[config.mk]
export PLATFORM = asap7
export DESIGN_NAME = tt_pin_loopback_bist
export DESIGN_NICKNAME = d
export VERILOG_FILES = /design/src/rtl/tt_pin_loopback_bist.sv
export SDC_FILE = /design/constraint.sdc
export NUM_CORES = 1
export LEC_CHECK = 0
export ABC_AREA = 1
export BUFFER_PORTS_ARGS = -buffer_cell BUFx2_ASAP7_75t_R
export CAP_MARGIN = 20
export CORE_ASPECT_RATIO = 0.7
export CORE_MARGIN = 1
export CORE_UTILIZATION = 50
export CORNER = TC
export DETAILED_ROUTE_END_ITERATION = 6
export PLACE_DENSITY_LB_ADDON = 0.3
export SLEW_MARGIN = 0
export SYNTH_ARGS = -nofsm -noshare
export SYNTH_HDL_FRONTEND = slang
export SYNTH_SLANG_ARGS = --single-unit
[constraint.sdc]
# times in ps, capacitances in fF
create_clock -name clk -period 470 [get_ports clk]
set_input_delay 141 -clock clk [delete_from_list [all_inputs] [get_ports clk]]
set_output_delay 141 -clock clk [all_outputs]
set_load 3 [all_outputs]
[src/rtl/tt_pin_loopback_bist.sv]
// ---------------------------------------------------------------------------
// tt_pin_loopback_bist
//
// Built-in self-test for the bidirectional pin bank of a TinyTapeout-style
// user project. A run drives NUM_PATTERNS generated patterns onto uio_out
// (with uio_oe high), and compares the externally looped-back uio_in against
// a copy of each pattern delayed by LAT cycles. Mismatches are counted and
// reported on uo_out together with busy/done/pass status.
//
// Ports
//   clk        rising-edge clock
//   rst_n      synchronous active-low reset
//   ena        design enable; low aborts a run and blocks start
//   ui_in      [0] start (level), [1] abort, [2] mode (0 LFSR, 1 walking-one),
//              [7:3] seed
//   uo_out     [0] busy, [1] done, [2] pass, [3] err_sticky,
//              [7:4] err_cnt (saturating at 15)
//   uio_in     looped-back pin value (IO_W bits)
//   uio_out    driven pattern (IO_W bits)
//   uio_oe     output enables, 1 = drive (IO_W bits)
//   dbg_state  current FSM state (0 IDLE, 1 RUN, 2 DRAIN, 3 DONE)
// ---------------------------------------------------------------------------
module tt_pin_loopback_bist #(
   parameter int IO_W         = 8,
   parameter int NUM_PATTERNS = 256,
   parameter int LAT          = 2,
   parameter bit MODE_DEF     = 1'b0
) (
   input  logic            clk,
   input  logic            rst_n,
   input  logic            ena,
   input  logic [7:0]      ui_in,
   output logic [7:0]      uo_out,
   input  logic [IO_W-1:0] uio_in,
   output logic [IO_W-1:0] uio_out,
   output logic [IO_W-1:0] uio_oe,
   output logic [1:0]      dbg_state
);

   typedef enum logic [1:0] {
      S_IDLE  = 2'd0,
      S_RUN   = 2'd1,
      S_DRAIN = 2'd2,
      S_DONE  = 2'd3
   } state_e;

   // The delay line always has at least one stage so the array is legal for
   // LAT = 0; in that case it is bypassed and the compare uses the live pattern.
   localparam int          DL_N     = (LAT == 0) ? 1 : LAT;
   localparam int          TAP      = (LAT == 0) ? 0 : LAT - 1;
   localparam logic [15:0] LAST_IDX = 16'(NUM_PATTERNS - 1);

   // x^16 + x^14 + x^13 + x^11 + 1, right-shifting Fibonacci form.
   function automatic logic [15:0] lfsr_next(input logic [15:0] x);
      return {x[0] ^ x[2] ^ x[3] ^ x[5], x[15:1]};
   endfunction

   // Rotate left by one; also correct for IO_W = 1.
   function automatic logic [IO_W-1:0] rotl(input logic [IO_W-1:0] x);
      return (x << 1) | (x >> (IO_W - 1));
   endfunction

   state_e            state_q, state_d;
   logic [IO_W-1:0]   uio_out_q, uio_out_d;
   logic [IO_W-1:0]   uio_oe_q, uio_oe_d;
   logic              busy_q, busy_d;
   logic              done_q, done_d;
   logic              pass_q, pass_d;
   logic              sticky_q, sticky_d;
   logic [3:0]        err_cnt_q, err_cnt_d;
   logic [15:0]       lfsr_q, lfsr_d;
   logic [IO_W-1:0]   walk_q, walk_d;
   logic              mode_q, mode_d;
   logic [15:0]       pat_cnt_q, pat_cnt_d;
   logic [2:0]        drain_q, drain_d;
   // Each stage: {valid, expected pattern}.
   logic [IO_W:0]     dl_q [DL_N];
   logic [IO_W:0]     dl_d [DL_N];

   logic              start;
   logic              abort;
   logic              mode_sel;
   logic [15:0]       seed;
   logic [IO_W:0]     tap;
   logic              mismatch;
   logic [3:0]        err_cnt_upd;
   logic              sticky_upd;
   logic              finish;

   always_comb begin
      start    = ui_in[0];
      abort    = ui_in[1] | ~ena;
      // The pin strap flips the built-in default mode.
      mode_sel = MODE_DEF ^ ui_in[2];
      // Low 11 bits are never touched, so the seed can never be zero.
      seed     = 16'hACE1 ^ {ui_in[7:3], 11'b0};

      tap         = (LAT == 0) ? {state_q == S_RUN, uio_out_q} : dl_q[TAP];
      mismatch    = tap[IO_W] & (|(tap[IO_W-1:0] ^ uio_in));
      err_cnt_upd = (mismatch && (err_cnt_q != 4'hF)) ? err_cnt_q + 4'd1 : err_cnt_q;
      sticky_upd  = sticky_q | mismatch;

      state_d   = state_q;
      uio_out_d = uio_out_q;
      uio_oe_d  = uio_oe_q;
      busy_d    = busy_q;
      done_d    = done_q;
      pass_d    = pass_q;
      sticky_d  = sticky_upd;
      err_cnt_d = err_cnt_upd;
      lfsr_d    = lfsr_q;
      walk_d    = walk_q;
      mode_d    = mode_q;
      pat_cnt_d = pat_cnt_q;
      drain_d   = drain_q;
      finish    = 1'b0;

      dl_d[0] = {state_q == S_RUN, uio_out_q};
      for (int i = 1; i < DL_N; i++) begin
         dl_d[i] = dl_q[i-1];
      end

      case (state_q)
         S_IDLE: begin
            if (start) begin
               state_d   = S_RUN;
               mode_d    = mode_sel;
               // Both generators are loaded with pattern 1 ready as "next".
               lfsr_d    = lfsr_next(seed);
               walk_d    = rotl(IO_W'(1));
               uio_out_d = mode_sel ? IO_W'(1) : seed[IO_W-1:0];
               uio_oe_d  = '1;
               pat_cnt_d = '0;
               busy_d    = 1'b1;
               done_d    = 1'b0;
               pass_d    = 1'b0;
               sticky_d  = 1'b0;
               err_cnt_d = '0;
            end
         end
         S_RUN: begin
            if (pat_cnt_q == LAST_IDX) begin
               if (LAT == 0) begin
                  finish = 1'b1;
               end else begin
                  state_d = S_DRAIN;
                  drain_d = 3'(LAT - 1);
               end
            end else begin
               pat_cnt_d = pat_cnt_q + 16'd1;
               uio_out_d = mode_q ? walk_q : lfsr_q[IO_W-1:0];
               lfsr_d    = lfsr_next(lfsr_q);
               walk_d    = rotl(walk_q);
            end
         end
         S_DRAIN: begin
            if (drain_q == 3'd0) begin
               finish = 1'b1;
            end else begin
               drain_d = drain_q - 3'd1;
            end
         end
         S_DONE: begin
            if (!start) begin
               state_d = S_IDLE;
            end
         end
         default: state_d = S_IDLE;
      endcase

      // The last compare lands on this same edge, so pass uses the updated count.
      if (finish) begin
         state_d   = S_DONE;
         busy_d    = 1'b0;
         done_d    = 1'b1;
         pass_d    = (err_cnt_upd == 4'd0);
         uio_oe_d  = '0;
         uio_out_d = '0;
      end

      if (abort) begin
         state_d   = S_IDLE;
         uio_out_d = '0;
         uio_oe_d  = '0;
         busy_d    = 1'b0;
         done_d    = 1'b0;
         pass_d    = 1'b0;
         sticky_d  = 1'b0;
         err_cnt_d = '0;
         for (int i = 0; i < DL_N; i++) begin
            dl_d[i] = '0;
         end
      end
   end

   always_ff @(posedge clk) begin
      if (!rst_n) begin
         state_q   <= S_IDLE;
         uio_out_q <= '0;
         uio_oe_q  <= '0;
         busy_q    <= 1'b0;
         done_q    <= 1'b0;
         pass_q    <= 1'b0;
         sticky_q  <= 1'b0;
         err_cnt_q <= '0;
         lfsr_q    <= 16'hACE1;
         walk_q    <= IO_W'(1);
         mode_q    <= 1'b0;
         pat_cnt_q <= '0;
         drain_q   <= '0;
         for (int i = 0; i < DL_N; i++) begin
            dl_q[i] <= '0;
         end
      end else begin
         state_q   <= state_d;
         uio_out_q <= uio_out_d;
         uio_oe_q  <= uio_oe_d;
         busy_q    <= busy_d;
         done_q    <= done_d;
         pass_q    <= pass_d;
         sticky_q  <= sticky_d;
         err_cnt_q <= err_cnt_d;
         lfsr_q    <= lfsr_d;
         walk_q    <= walk_d;
         mode_q    <= mode_d;
         pat_cnt_q <= pat_cnt_d;
         drain_q   <= drain_d;
         for (int i = 0; i < DL_N; i++) begin
            dl_q[i] <= dl_d[i];
         end
      end
   end

   assign uio_out   = uio_out_q;
   assign uio_oe    = uio_oe_q;
   assign uo_out    = {err_cnt_q, sticky_q, pass_q, done_q, busy_q};
   assign dbg_state = state_q;

endmodule

==> results of run 1 <==
state kept, by name, indices dropped and copies added (netlist names):
signal     count
dl_q          18
lfsr_q        16
pat_cnt_q     16
uio_out        8
walk_q         8
err_cnt_q      4
drain_q        3
dbg_state      2
busy_q         1
done_q         1
mode_q         1
pass_q         1
sticky_q       1
metal layers:
metal	global-route usage	vias up
M6	0	0
M4	0.0272	34
M2	0.185	1896
M1	-	1490
M3	0.128	169
M7	0	-
M5	0.0197	0
kinds of logic (layout without fill, tap and decap cells):
family | Yosys count | after routing | share of synthesized area
DFF | 80 | 80 | 0.406
AOI/OAI and AO/OA | 115 | 115 | 0.212
xor gates and xnor gates | 21 | 21 | 0.0587
and+or+nand+nor | 149 | 149 | 0.238
buffers and inverters | 85 | 122 | 0.0846
layout make-up:
class	count	area share
flip-flops and latches	80	0.374
clock inverters	2	0.00234
multi-input cells	285	0.468
clock buffers	13	0.0229
well taps	64	0.0299
inverters	56	0.0409
repair buffers	51	0.0621
cell usage in the layout, fill, tap and decap left out, types with 4 or more instances in the layout:
master and count:
DFFHQNx1 80, INVx1 52, AO21x1 47, NOR2x1 45, BUFx2 45, AND2x2 44, NAND2x1 28, OA21x2 24
OAI21x1 18, AOI21x1 17, AND3x1 13, XOR2x2 13, BUFx4 9, XNOR2x2 8, BUFx3 6, INVx3 5
NAND3x1 5, OR3x1 5, AOI221x1 4
path summary, 6_finish.rpt:
path	start	endpoint	slack [ps]	depth (start not counted)
hold / removal	dl_q[0][4]	dl_q[0][13]	45	1
setup / recovery	pat_cnt_q[0]	lfsr_q[3]	104	9
setup reg to reg	pat_cnt_q[0]	lfsr_q[3]	104	9
hold reg to reg	dl_q[0][4]	dl_q[0][13]	45	1
power by group:
part	total (mW)	switching, mW	leakage [nW]	internal [mW]
Sequential	0.209	0.00429	17.6	0.205
Clock	0.121	0.0663	1.88	0.0548
Combinational	0.0392	0.0223	36.6	0.0170
critical path, cell delays in order (launching register included):
cell and delay [ps]:
DFFHQNx1 71, NOR2x2 23, NAND2x2 17, NOR2x2 16, AND3x1 52, AOI21x1 26
NOR2x2 44, BUFx6f 45, AO21x1 27, AND2x2 20
per-stage QoR:
stage / cells / cell area (um^2) / setup WS (ps)
after floorplan: 450 / 57.4 / 145
after global placement: 536 / 60.8 / 104
after detailed placement: 536 / 60.8 / 105
after CTS: 551 / 62.4 / 105
after global routing: 551 / 62.4 / 87.8
final: 551 / 62.4 / 104
==> qor.csv, run 1 <==
metric,value,unit
hold_buffers,0,
final_nets,502,
die-area,162,um^2
ys_seq_elements,80,
grt_pass1_vias,3308,
syn-num-nets,469,
synth_commonest_cells,"DFFHQNx1 (80), INVx1 (52), AO21x1 (47), NOR2x1 (45), AND2x2 (44)",
period_needed,366,ps
synth-main-ff-cell,DFFHQNx1,
startpoint_type,register,
tightest_slew,151,ps
synthTopCellsByArea,"DFFHQNx1 (41%), AO21x1 (7.2%), NOR2x1 (6.9%)",
cts_setup_buffers,0,
fin_crit_sh,0.780,
gp_routability_congestion,0.554,
seq_area_frac_synth,0.406,
viasPerCell,6.51,
ctsResizeCount,0,
ant_nets,0,
vias,3589,
grt.overflow.total,0,
p_leak,56.1,nW
wire_per_inst,1.68,um
p_total,0.369,mW
grt_first_pass_wirelength,1.52,mm
nFillCells,561,
crit_required,521,ps
final_util,0.567,
maxCapViolations,0,
syn_inst,450,
critical_path_class,register to register,
grt_max_degree,30,
ys_warn_count,1,
hold_viol_final,0,
ios,45,
setup_viol_count_final,0,
ctsHtreeMaxLevel,3,
ctsRootBufferMaster,BUFx4,
status,"complete, no violations",
wl_m2,424,um
path_clk_slew,23,ps
wl_m4,71,um
cts_buffers,9,
multiInputGateArea,29.2,um^2
clock-sinks,80,
grtUsageTotal,0.0731,
tritoncts,done,
worstPathMaxFanout,29,
route.m3.wl,405,um
yosys.area.top_type,DFFHQNx1,
timing.hold.ws,45.2,ps
io_buffers,44,
async_flop_share,0,
drt_iter0_drc,81,
clockBufferDepth,2,
clock_skew,5.02,ps
slew-limit-headroom,0.529,
start_util,0.521,
first_pass_iters,3,
ys_types,28,
critPathArrivalTime,417,ps
synth_top_area_frac,0.406,
drive_gt1_frac,0.345,
synth_area,57.4,um^2
rows,32,
num_antenna_cells,0,
insertion_delay,64,ps
top_layer_used,M5,
dieHeight,11.0,um
dp_hpwl,698,um
end_kind,register,
layout.area.seq,23.3,um^2
drcViolationCount,0,
slew_violations,0,
setup_tns,0,ps
power_density,5920,mW/mm^2
min_path_type,register to register,
yosysMostFrequentCell,DFFHQNx1,
fmax,2730,MHz
core_area,110,um^2
rsz0062_at_grt,false,
die_w,14.8,um
ir_drop,2.14,mV
syn_area_per_cell,0.128,um^2
wl,925,um
area_growth,8.74,%
No activity file was read; power rests on OpenSTA's default activity.
==> run 2, diff against run 1 <==
clock period = 370 ps   (was 470 ps; I/O delays follow)
==> run 2 against run 1 <==
  * Register-to-register slack got worse by 58 ps
  * Utilization increased by 0.71 points
  * Hold slack improved by 0.16 ps
  * Die area unchanged
  * Clock-buffer cell count increased by 3
  * Final area increased by 1.3%
  * Sequential power increased by 27%
  * Clock power increased by 49%
  * Critical path type is now register to output pin
  * Largest cell class unchanged
==> qor.csv, run 2 (synthesized netlist as in run 1, its figures left out) <==
metric,value,unit,change
holdPathStages,1,,unchanged
vias,3633,,+1.2%
crit_path_end,dbg_state[0],,
ir_drop,2.15,mV,+0.34%
drt_iter0_drc,60,,-26%
critPathArrivalTime,215,ps,-202 ps
final_cell_count_no_fill,556,,+0.91%
rsz0062_at_grt,false,,
critical_path_class,register to output pin,,
core_area,110,um^2,unchanged
r2r-end,uio_out[4],,
crit_chain,INVx1 -> BUFx2,,
drcViolationCount,0,,unchanged
first_pass_iters,3,,unchanged
end_kind,output pin,,
place_inst,540,,+0.75%
final_nets,506,,+0.80%
rr_worst_depth,9,,unchanged
status,"complete, no violations",,
hold_buffers,0,,unchanged
wl_m4,79,um,+11%
start_util,0.521,,unchanged
final_common_cell,DFFHQNx1,,
cts_buffers,9,,unchanged
path_clk_slew,25,ps,+2 ps
grt_pass1_vias,3406,,+3.0%
maxCapViolations,0,,unchanged
wl_m2,410,um,-3.3%
area_growth,10.1,%,
period_needed,326,ps,
nFillCells,593,,+5.7%
ios,45,,unchanged
crit_slowest_cell,DFFHQNx1,,
power_density,7860,mW/mm^2,+33%
fmax,3070,MHz,
cts_setup_buffers,0,,unchanged
setup_viol_count_final,0,,unchanged
die-area,162,um^2,unchanged
slew_violations,0,,unchanged
clock_skew,3.93,ps,-1.09 ps
wire_per_inst,1.70,um,+1.0%
grt.overflow.total,0,,unchanged
ctsResizeCount,0,,unchanged
grt_first_pass_wirelength,1.57,mm,+3.3%
crit_start,dbg_state[0],,
clock-sinks,80,,unchanged
route.m3.wl,422,um,+4.2%
wl,943,um,+1.9%
tightest_slew,157,ps,+5.82 ps
tritoncts,done,,
min_path_type,register to register,,
largest_reg_flops,18,,unchanged
rows,32,,unchanged
ant_nets,0,,unchanged
fin_crit_sh,0.882,,
grt_max_degree,28,,-6.7%
largestRegisters,"dl_q x18, lfsr_q x16, pat_cnt_q x16",,
largest_register,dl_q,,
insertion_delay,64,ps,about the same
drive_gt1_frac,0.352,,+0.00666
hold_viol_final,0,,unchanged
grtUsageTotal,0.0754,,+0.00228
ctsHtreeMaxLevel,3,,unchanged
final_cell_mix,"DFFHQNx1 (80), INVx1 (52), AO21x1 (47)",,
io_buffers,44,,unchanged
clockBufferDepth,2,,unchanged
critical_path_buf_inv_count,2,,+1
r2r-start,pat_cnt_q[0],,
p_leak,57.3,nW,+2.2%
dieHeight,11.0,um,unchanged
setup_tns,0,ps,unchanged
crit_required,259,ps,-262 ps
path_depth,2,,-7
startpoint_type,register,,
ctsRootBufferMaster,BUFx4,,
gp_routability_congestion,0.555,,+0.27%
rrSetupSlack,45,ps,-58 ps
viasPerCell,6.53,,+0.32%
slew-limit-headroom,0.511,,-0.0182
max_stage_delay,75,ps,+4 ps
worstPathMaxFanout,6,,-79%
num_antenna_cells,0,,unchanged
critPathTopFamily,buffers and inverters,,
die_w,14.8,um,unchanged
dp_hpwl,715,um,+2.5%
==> run 2: worst min-delay path by stage <==
stage / slack (ps) / to / startpoint
after floorplan: 49 / dl_q[0][10] / dl_q[0][1]
after global placement: 49 / dl_q[0][15] / dl_q[0][6]
after detailed placement: 49 / dl_q[0][10] / dl_q[0][1]
after CTS: 46 / dl_q[0][16] / dl_q[0][7]
after global routing: 48 / dl_q[0][17] / dl_q[0][8]
final: 45 / dl_q[0][12] / dl_q[0][3]
==> run 2: final cells by class <==
type                            instances  area (um^2)  share of cell area
Timing Repair Buffer                   55         4.29              0.0678
Tap cell                               64         1.87              0.0295
Inverter                               56         2.55              0.0404
Multi-Input combinational cell        285         29.2               0.462
Clock buffer                           16         1.95              0.0309
Sequential cell                        80         23.3               0.369
==> run 2: stage by stage <==
step / total power, mW / setup WS [ps] / area (um^2) / hold WS (ps) / util
final: 0.497 / 43.7 / 63.2 / 45.4 / 0.574
after global routing: 0.510 / 32.3 / 63.2 / 48.1 / 0.574
after CTS: 0.499 / 42.0 / 63.2 / 46.3 / 0.574
after detailed placement: 0.328 / 45.7 / 61.3 / 49.4 / 0.556
after global placement: 0.327 / 51.8 / 61.3 / 49.2 / 0.556
after floorplan: 0.318 / 45.1 / 57.4 / 48.9 / -
==> run 2: metal layers <==
| metal | GRT usage | part of all wire | up-vias |
|---|---|---|---|
| M7 | 0 | 0 | - |
| M5 | 0.0227 | 0.032 | 0 |
| M4 | 0.0272 | 0.084 | 42 |
| M3 | 0.135 | 0.45 | 167 |
| M2 | 0.187 | 0.43 | 1925 |
| M1 | - | - | 1499 |
| M6 | 0 | 0 | 0 |
==> run 2: power by group <==
| group | leakage [nW] | switching, mW | internal (mW) |
|---|---|---|---|
| sequential | 17.6 | 0.00561 | 0.260 |
| combinational | 37.2 | 0.0285 | 0.0226 |
| clock | 2.47 | 0.0856 | 0.0948 |
==> run 3, diff against run 2 <==
CELL_PAD_IN_SITES_DETAIL_PLACEMENT = 1   (was default)
CELL_PAD_IN_SITES_GLOBAL_PLACEMENT = 2   (was default)
CORE_UTILIZATION = 40   (was 50)
CTS_BUF_LIST = BUFx4_ASAP7_75t_R   (was default)
CTS_CLUSTER_SIZE = 25   (was default)
==> run 3 against run 2 <==
  * Hold slack got worse by 0.69 ps
  * Utilization is 12 points lower
  * Clock-buffer cell count down 5
  * Non-clock buffer count stayed put
  * Register-to-register slack got worse by 12 ps
  * Critical path depth grew 7
  * Clock power is 21% lower
  * Sequential cell count is the same
  * Clock skew rose by 1.1 ps
  * Sequential power hardly changed
  * Final area shrank 0.65%
  * Wire length up 6.0%
  * Critical endpoint is now dbg_state[0]
  * Largest cell class unchanged
  * Largest power group unchanged
==> qor.csv, run 3 (synthesized netlist as in run 1, its figures left out) <==
metric,value,unit,change
grt_pass1_vias,3545,,+4.1%
io_buffers,44,,unchanged
ios,45,,unchanged
grt_max_degree,25,,-11%
drt_iter0_drc,17,,-72%
end_kind,register,,
largest_register,dl_q,,
largest_reg_flops,18,,unchanged
power_switching,0.120,mW,+0.16%
largestRegisters,"dl_q x18, lfsr_q x16, pat_cnt_q x16",,
ctsHtreeMaxLevel,3,,unchanged
final_nets,506,,unchanged
p_int,0.339,mW,-10%
p_leak,56.2,nW,-1.9%
worstPathMaxFanout,24,,+18
num_antenna_cells,0,,unchanged
dp_hpwl,771,um,+7.9%
die_w,16.3,um,+10%
netSwitchingFraction,0.261,,+0.0204
wire_per_inst,1.77,um,+4.5%
maxCapViolations,0,,unchanged
area_growth,9.40,%,
setup_tns,0,ps,unchanged
insertion_delay,65,ps,about the same
setup_viol_count_final,0,,unchanged
core_area,139,um^2,+26%
rsz0062_at_grt,false,,
start_util,0.414,,-0.107
vias,3496,,-3.8%
post-place-ws,30.8,ps,-14.9 ps
slew_violations,0,,unchanged
hold_viol_final,0,,unchanged
wl,1.00,mm,+6.0%
clockBufferDepth,2,,unchanged
hold_buffers,0,,unchanged
path_clk_slew,24,ps,about the same
rows,36,,+13%
ir_drop,2.02,mV,-5.8%
grt_first_pass_wirelength,1.65,mm,+5.1%
final_common_cell,DFFHQNx1,,
cts_buffers,9,,unchanged
ctsRootBufferMaster,BUFx4,,
min_path_type,register to register,,
clkPwrFrac,0.311,,-0.052
status,"complete, no violations",,
critPathArrivalTime,390,ps,+174 ps
final_cell_mix,"DFFHQNx1 (80), INVx1 (52), AO21x1 (47)",,
gp_routability_congestion,0.536,,-3.5%
ctsResizeCount,0,,unchanged
grt.overflow.total,0,,unchanged
period_needed,337,ps,+10.5 ps
power_density,7310,mW/mm^2,-7.1%
power_frac_comb,0.110,,+0.007
p_total,0.459,mW,-7.7%
fmax,2970,MHz,-3.1%
setup_ws,33.2,ps,-10.5 ps
critical_path_class,register to register,,
drcViolationCount,0,,unchanged
cts_setup_buffers,0,,unchanged
final_util,0.453,,-0.121
tightest_slew,154,ps,-2.43 ps
clock_skew,5.06,ps,+1.13 ps
slew-limit-headroom,0.518,,+0.00761
clock-sinks,80,,unchanged
viasPerCell,6.20,,-5.1%
dieHeight,12.0,um,+9.7%
grtUsageTotal,0.0657,,-0.00967
startpoint_type,register,,
p_seq_frac,0.579,,+0.045
fin_crit_sh,0.910,,+0.0284
crit_required,423,ps,+164 ps
drive_gt1_frac,0.352,,unchanged
first_pass_iters,3,,unchanged
die-area,196,um^2,+21%
ant_nets,0,,unchanged
tritoncts,done,,
[run 3: final timing paths]
| path | slack, ps | from | depth (start not counted) | end |
|---|---|---|---|---|
| setup reg to reg | 33 | pat_cnt_q[0] | 9 | dbg_state[0] |
| hold / removal | 45 | dl_q[0][0] | 1 | dl_q[0][9] |
| setup / recovery | 33 | pat_cnt_q[0] | 9 | dbg_state[0] |
| hold reg to reg | 45 | dl_q[0][0] | 1 | dl_q[0][9] |
[run 3: power groups by stage]
stage          combinational [mW]  sequential (mW)  clock [mW]
2_1_floorplan              0.0440            0.274           0
3_3_place_gp               0.0505            0.277           0
3_5_place_dp               0.0509            0.276           0
4_1_cts                    0.0510            0.266       0.147
5_1_grt                    0.0534            0.266       0.155
6_report                   0.0503            0.266       0.143
[run 3: metal layers]
metal | wire length, um | up-vias | global-route usage
M1 | - | 1499 | -
M2 | 494 | 1859 | 0.165
M3 | 421 | 98 | 0.115
M4 | 52 | 40 | 0.0245
M5 | 32 | 0 | 0.0190
M6 | 0 | 0 | 0
M7 | 0 | - | 0
[run 3: area by class of cell]
class	count	area [um^2]
inverter	56	2.55
sequential	80	23.3
clock buffer	11	1.12
multi-input combinational	285	29.2
clock inverter	5	0.306
tap	72	2.10
fill	905	75.8
timing repair buffer	55	4.17
[run 3: per-stage QoR]
step	cells	instance area [um^2]	hold WS [ps]
after floorplan	450	57.4	48.9
after global placement	548	61.4	48.9
after detailed placement	548	61.4	49.4
after CTS	564	62.8	45.8
after global routing	564	62.8	48.1
final	564	62.8	44.7
[run 3: worst max-delay path, cell delays in order (launching register included)]
cell and delay (ps):
DFFHQNx1 73, NOR2x2 25, NAND2x2 22, NOR2x2 17, AND3x1 23, AOI21x1 21
BUFx3 46, INVx2 37, NAND2x1 26, OA21x2 26
